<file path="src/rtl/jk_sync_counter.sv">
// ---------------------------------------------------------------------------
// jk_sync_counter
//
// Synchronous WIDTH-bit up/down counter in which every bit is a JK stage.
// Counting drives each stage in toggle mode (J=K=T). Parallel load, and the
// modulo wrap when enabled, drive the stages in forced set/reset mode. The
// J/K vectors are exported so the per-bit stage inputs can be observed.
//
// Optional feature macro: JK_CNT_MOD_EN
//   undefined : pure binary wrap at 2^WIDTH (MODULUS is ignored)
//   defined   : counter runs modulo MODULUS
//
// Parameters:
//   WIDTH    counter width in bits (>= 2)
//   MODULUS  wrap modulus, used only with JK_CNT_MOD_EN (2..2^WIDTH)
//
// Ports:
//   clk       clock, all state updates on posedge
//   rst       synchronous active-high reset (q=0, wrap=0)
//   en        count enable
//   up        direction: 1 = up, 0 = down
//   load      synchronous parallel load, overrides en
//   load_val  value written on load
//   q         registered counter value
//   jk_j      J applied to each bit stage this cycle (combinational)
//   jk_k      K applied to each bit stage this cycle (combinational)
//   tc        terminal count (combinational)
//   wrap      registered one-cycle pulse after an edge at which tc was 1
// ---------------------------------------------------------------------------
module jk_sync_counter #(
   parameter int WIDTH   = 4,
   parameter int MODULUS = 10
) (
   input  logic             clk,
   input  logic             rst,
   input  logic             en,
   input  logic             up,
   input  logic             load,
   input  logic [WIDTH-1:0] load_val,
   output logic [WIDTH-1:0] q,
   output logic [WIDTH-1:0] jk_j,
   output logic [WIDTH-1:0] jk_k,
   output logic             tc,
   output logic             wrap
);

   // Elaboration-time parameter sanity checks.
   if (WIDTH < 2) begin : g_bad_width
      $error("jk_sync_counter: WIDTH must be >= 2");
   end
   if (MODULUS < 2 || MODULUS > (2 ** WIDTH)) begin : g_bad_modulus
      $error("jk_sync_counter: MODULUS must be in 2..2^WIDTH");
   end

   // Terminal value for up-counting.
`ifdef JK_CNT_MOD_EN
   localparam logic [WIDTH-1:0] TOP = WIDTH'(MODULUS - 1);
`else
   localparam logic [WIDTH-1:0] TOP = '1;
`endif

   logic [WIDTH-1:0] t_up;    // toggle vector for an increment
   logic [WIDTH-1:0] t_dn;    // toggle vector for a decrement
   logic [WIDTH-1:0] q_next;

   // Ripple-free toggle enables: bit i toggles when all lower bits are 1
   // (up) or all lower bits are 0 (down).
   // NOTE: every combinational output is given a default before any branch,
   // so no path leaves it unassigned and no latch is inferred.
   always_comb begin
      t_up    = '0;
      t_dn    = '0;
      t_up[0] = 1'b1;
      t_dn[0] = 1'b1;
      for (int i = 1; i < WIDTH; i++) begin
         t_up[i] = t_up[i-1] & q[i-1];
         t_dn[i] = t_dn[i-1] & ~q[i-1];
      end
   end

   // J/K selection, priority load > en > hold. rst does not gate these; it
   // only overrides the register update.
   always_comb begin
      jk_j = '0;
      jk_k = '0;
      if (load) begin
         jk_j = load_val;
         jk_k = ~load_val;
      end else if (en) begin
         if (up) begin
`ifdef JK_CNT_MOD_EN
            // At or beyond the top (including out-of-range loaded values)
            // force every set bit clear so the next value is 0.
            if (q >= TOP) begin
               jk_j = '0;
               jk_k = q;
            end else begin
               jk_j = t_up;
               jk_k = t_up;
            end
`else
            jk_j = t_up;
            jk_k = t_up;
`endif
         end else begin
`ifdef JK_CNT_MOD_EN
            // Down from zero is forced to MODULUS-1 rather than all-ones.
            if (q == '0) begin
               jk_j = TOP;
               jk_k = ~TOP;
            end else begin
               jk_j = t_dn;
               jk_k = t_dn;
            end
`else
            jk_j = t_dn;
            jk_k = t_dn;
`endif
         end
      end
   end

   // JK characteristic equation per bit: Q+ = J&~Q | ~K&Q.
   // J=K=1 toggles cleanly, J=K=0 holds.
   assign q_next = (jk_j & ~q) | (~jk_k & q);

   assign tc = en & ~load & (up ? (q == TOP) : (q == '0));

   // NOTE: sequential state uses non-blocking assignments so every register
   // samples the pre-edge values regardless of statement order.
   always_ff @(posedge clk) begin
      if (rst) begin
         q    <= '0;
         wrap <= 1'b0;
      end else begin
         q    <= q_next;
         wrap <= tc;
      end
   end

endmodule

</file>
<file path="config.mk">
export PLATFORM = asap7
export DESIGN_NAME = jk_sync_counter
export DESIGN_NICKNAME = d
export VERILOG_FILES = /design/src/rtl/jk_sync_counter.sv
export SDC_FILE = /design/constraint.sdc
export NUM_CORES = 1
export LEC_CHECK = 0
export BUFFER_PORTS_ARGS = -buffer_cell BUFx4_ASAP7_75t_R
export CAP_MARGIN = 0
export CELL_PAD_IN_SITES_DETAIL_PLACEMENT = 0
export CELL_PAD_IN_SITES_GLOBAL_PLACEMENT = 1
export CORE_MARGIN = 1.2
export CORE_UTILIZATION = 31
export CORNER = BC
export CTS_CLUSTER_DIAMETER = 40
export DETAILED_ROUTE_END_ITERATION = 12
export PLACE_DENSITY_LB_ADDON = 0.1
export SLEW_MARGIN = 40
export SYNTH_ARGS = -nofsm -noshare
export SYNTH_HDL_FRONTEND = slang
export SYNTH_SLANG_ARGS = --single-unit
</file>
<file path="constraint.sdc">
# times in ps, capacitances in fF
create_clock -name clk -period 130 [get_ports clk]
set_input_delay 6.5 -clock clk [delete_from_list [all_inputs] [get_ports clk]]
set_output_delay 6.5 -clock clk [all_outputs]
set_load 5 [all_outputs]
</file>
Word level (Yosys, flattened, before mapping)
Index checks and enable logic that the tools add are counted.
{"block": "word_totals", "wordCells": 25, "output_inout_bits": 14, "inputBits": 9, "regBits": 5}
{"block": "op_classes", "reduce_logical": 1, "mux": 5, "bitwise": 16, "eq_ne": 1}
{"cell": "4-bit two-way mux", "count": 4}
{"cell": "4-bit NOT", "count": 3}
{"cell": "4-bit AND", "count": 2}
{"cell": "1-bit AND", "count": 6}
{"cell": "4-bit == test (second input constant)", "count": 1}
{"cell": "4-bit zero test", "count": 1}
{"cell": "1-bit NOT", "count": 4}
{"cell": "4-bit bitwise OR", "count": 1}
{"cell": "1-bit two-way mux", "count": 1}

Depth between registers and ports, before layout
{"block": "depth", "ltp_word": 9, "depth_mapped": 4, "ltp_nobuf": 4}

Least setup slack after synthesis
OpenSTA, ideal clock, no wires.
{"block": "synth_timing", "path_kind": "register to register", "start": "register q[2]", "end": "register q[3]", "path_stages_with_launch": 5, "period_less_slack_ps": 145.4, "t_arrival_ps": 130.3, "slack_ps": -15.4, "t_required_ps": 114.9, "setup_time_ps": 15.1, "path_buffers": 0, "path_cell_list": "DFFHQNx1 -> INVx3 -> AND4x2 -> AO21x2 -> AO211x2"}
{"block": "synth_via", "elab_chain_len": 8, "word_cells_on_any_way": 11, "classes_between": "mux (4); bitwise (7)"}
{"item": "from (decl)", "line": "40", "rtl": "output logic [WIDTH-1:0] q,"}
{"item": "from (signal assigned)", "line": "136", "rtl": "q <= q_next;"}
{"item": "1-bit NOT", "line": "77", "rtl": "t_dn[i] = t_dn[i-1] & ~q[i-1];"}
{"item": "1-bit AND", "line": "77"}
{"item": "4-bit two-way mux (*)", "line": "90", "rtl": "if (up) begin"}
{"item": "4-bit two-way mux (*)", "line": "89", "rtl": "end else if (en) begin"}
{"item": "4-bit two-way mux", "line": "86", "rtl": "if (load) begin"}
{"item": "4-bit NOT", "line": "125", "rtl": "assign q_next = (jk_j & ~q) | (~jk_k & q);"}
{"item": "4-bit AND", "line": "125"}
{"item": "4-bit bitwise OR (*)", "line": "125"}
Mark *: on every way between the ends. The rest lies on a longest branch, timed or not.
A chain may end at the register's enable or synchronous reset.

Worst setup path after layout
{"block": "layout_timing", "start": "register q[1]", "end": "output jk_k[3]"}
{"block": "layout_via", "elab_chain_len": 6, "word_cells_on_any_way": 8, "classes_between": "mux (3); bitwise (5)"}
{"item": "1-bit NOT", "line": "77"}
{"item": "1-bit AND (2 in a row)", "line": "77"}
{"item": "4-bit two-way mux (*)", "line": "90"}
{"item": "4-bit two-way mux (*)", "line": "89"}
{"item": "4-bit two-way mux (*)", "line": "86"}
{"item": "to (decl)", "line": "42", "rtl": "output logic [WIDTH-1:0] jk_k,"}
Marks and branches as above.

==> summary.md <==
| Metric | Value |
|---|---|
| Total GRT Usage | `0.0426` |
| Top area cells in the synthesized netlist | `DFFHQNx1 (21%), OA211x2 (6.7%), INVx1 (5.6%), AND2x2 (5.0%), AO21x1 (5.0%)` |
| YS warnings | `1` |
| DIE AREA | `between 50 and 60 sq um` |
| Worst flop-to-flop path endpoint | `q[3]$_SDFF_PP0_` |
| CP Max Fanout | `3` |
| Sequential area share after synthesis | `0.209` |
| Outcome | `finished with violations` |
| Non-Filler Instances | `130` |
| Syn Area/Cell | `0.112 sq um` |
| Placed insts | `approximately 120` |
| Final WL | `between 150 and 200 um` |
| # DRC | `0` |
| Slowest stage cell, crit path | `DFFHQNx1` |
| Layout Nets | `between 100 and 150` |
| I/O Pins | `23` |
| Final setup margin | `-37.0 ps` |
| Clock sink count | `5` |
| Flop2flop setup slack | `-14 ps` |
| Cell area after layout | `11.7 sq um` |
| Final Power | `approximately 0.27 mW` |
| Die Ht | `7.14 um` |
| R2R cell count | `5` |
| Vias | `703` |
| Crit path kind | `reg -> out` |
| Vias in the first global route | `679` |
| Hold WC Path Type | `in -> reg` |
| Top-area cell type share of the netlist area | `0.209` |
| Post-route clock period utilization | `1.28` |
| # rows | `17` |
| Num CTS Buffers | `3` |
| Worst vdd ir | `around 7 mV` |
| Count of input and output buffers | `22` |
| Max stage delay on crit path | `between 40 and 50 ps` |
| Asr flop ratio synth | `0` |
| CTS root buf | `BUFx2` |
| Slew @ Worst Pin | `33.7 ps` |
| Worst r2r src | `q[1]$_SDFF_PP0_` |
| CP Launch Type | `flop` |
| Hold slack | `13.2 ps` |
| Max-slew violations | `0` |
| Min-delay src | `en` |
| Crit path max-delay family | `flip-flops` |
| Vias per cell | `between 5 and 6` |
| Die Width | `~7.1 um` |
| Max-Cap Viols | `0` |
| Total placed instance area | `10.7 sq um` |
| Clock buffer depth | `2` |
| Clock skew | `about 1.3 ps` |
| Number of H-tree levels | `1` |
| Setup crit start | `q[1]$_SDFF_PP0_` |
| Dpl hpwl | `134 um` |
| CP Capture Type | `output port` |
| Fmax | `5.99 GHz` |
| Post-synth top flop | `DFFHQNx1` |
| Pwr dens | `23100 nW/um^2` |
| Final Hold Viols | `0` |
| Violated checks | `setup timing` |
| Clk pin slew, worst setup/hold paths | `roughly 10 ps` |
| Largest net degree at the start of global routing | `15` |
| CP required | `124 ps` |
| Dominant cell type by area after synthesis | `DFFHQNx1` |
| Antenna viol nets, final | `0` |
| Final setup vio count | `9` |
| GP Congestion | `~0.46` |
| Hold Buf Count CTS | `0` |
| CTS tree | `built` |
| Synthesized area | `6.97 sq um` |
| Worst-Skew Late Latency | `27 ps` |
| Leakage Power | `7.77 nW` |
| Min-Delay Endpoint | `q[1]$_SDFF_PP0_` |
| Syn_nets | `71` |
| Core ar. | `21.6 sq um` |
| Dpl ws | `-12.9 ps` |
| Final worst path period need | `167 ps` |
| Routed len/inst | `1.29 um` |
| Worst-path cell chain | `INVx3, AND4x2, AO21x2, AO22x2, BUFx6f` |
| Hold depth | `3` |
| Ant. Diodes | `0` |
| Grt ovf | `0` |
| Fraction of layout cells with a size suffix above 1 | `0.677` |
| Global-route wire length before repair | `276 um` |
| Slew HR | `0.895` |
| 1st-iter DRT viols | `20` |
| Yosys reg bits | `5` |
| Initial DRT Pass Iterations | `3` |
| Unrepaired setup endpoints after global routing | `true` |
| P&R area growth vs syn | `68.4%` |
| Initial Utilization | `0.323` |
| CP arrival | `161 ps` |
| Buf/Inv on CP | `2` |
| Filler cells | `132` |
| Distinct cells, synth | `28` |
| Synth Instances | `62` |
[worst reg2reg max path: cells and delay by family, from the launching register on]
kind	cells	stage delay (ps)
flip-flops	1	46
AND/OR/NAND/NOR	1	29
buffers and inverters	2	24
AO/OA/AOI/OAI	2	35
[layout make-up]
cell class	instances	area, sq um	area share
clock buffer	4	0.292	0.0248
inverter	14	0.758	0.0646
multi-input combinational	41	4.77	0.406
sequential	5	1.49	0.127
tap	34	0.991	0.0845
timing repair buffer	32	3.44	0.293
[how the worst max path moves through the flow]
stage	end	depth (start not counted)
finish	jk_k[3]	5
floorplan	q[3]$_SDFF_PP0_	4
CTS	jk_k[3]	5
global route	jk_j[3]	5
detailed placement	jk_k[3]	5
global placement	jk_k[3]	5
[synthesized netlist by cell type (2+ instances only)]
| master | count |
|---|---|
| NOR2x1 | 2 |
| OA211x2 | 4 |
| AO21x1 | 4 |
| DFFHQNx1 | 5 |
| AO221x1 | 2 |
| AND3x1 | 3 |
| OA21x2 | 3 |
| INVx1 | 9 |
| INVx3 | 3 |
| AND3x2 | 2 |
| AO21x2 | 2 |
| AND2x2 | 4 |
| NAND2x1 | 2 |
| OR3x1 | 3 |
[power by group]
group	switching (mW)	internal [mW]
Sequential	0.00588	0.0651
Combinational	0.0626	0.0717
Clock	0.0258	0.0404
Total	0.0942	0.177
[placed cells by master, fill, tap and decap left out, types with 2 or more instances in the layout]
cell type  count
DFFHQNx2       2
OR3x1          3
BUFx4         14
OA211x2        4
OA21x2         3
AND3x1         3
AND3x4         2
BUFx6f         7
DFFHQNx1       3
BUFx3         10
INVx3          3
AO21x2         5
AO221x1        2
BUFx2          4
INVx1          9
AND2x2         4
NAND2x1        2
NOR2x1         2
[state kept, by name, indices dropped and copies added, names as in the netlist]
signal	flops
q	4
wrap	1
[cell families after synthesis]
kind of cell,Yosys count,synth area share
buffers and inverters,16,0.142
AOI/OAI and AO/OA,21,0.364
and+or+nand+nor,19,0.259
xor gates and xnor gates,1,0.0251
DFF,5,0.209
[per-layer routing]
metal  part of all wire  wire [um]  GRT usage  vias to the layer above
M2                 0.40         67     0.0847                      357
M1                    -          -          -                      283
M7                    0          0          0                        -
M6                    0          0          0                        0
M3                 0.40         67     0.0751                       49
M5                0.077         13     0.0323                        0
M4                 0.11         19     0.0198                       14
[stage by stage]
step / util / setup TNS, ps
2_1_floorplan: - / -45.3
3_3_place_gp: 0.495 / -79.3
3_5_place_dp: 0.495 / -76.8
4_1_cts: 0.534 / -246
5_1_grt: 0.544 / -286
6_report: 0.544 / -244
[what timing repair did]
action                                  in CTS  in global routing
pin swaps                                    6                  1
endpoints found under the hold margin        0                  0
cloned                                       0                  0
endpoints found under the setup margin      10                 12
setup buffers                                2                  3
gates resized for setup                     14                  2
Power figures use the tool's default switching activity.
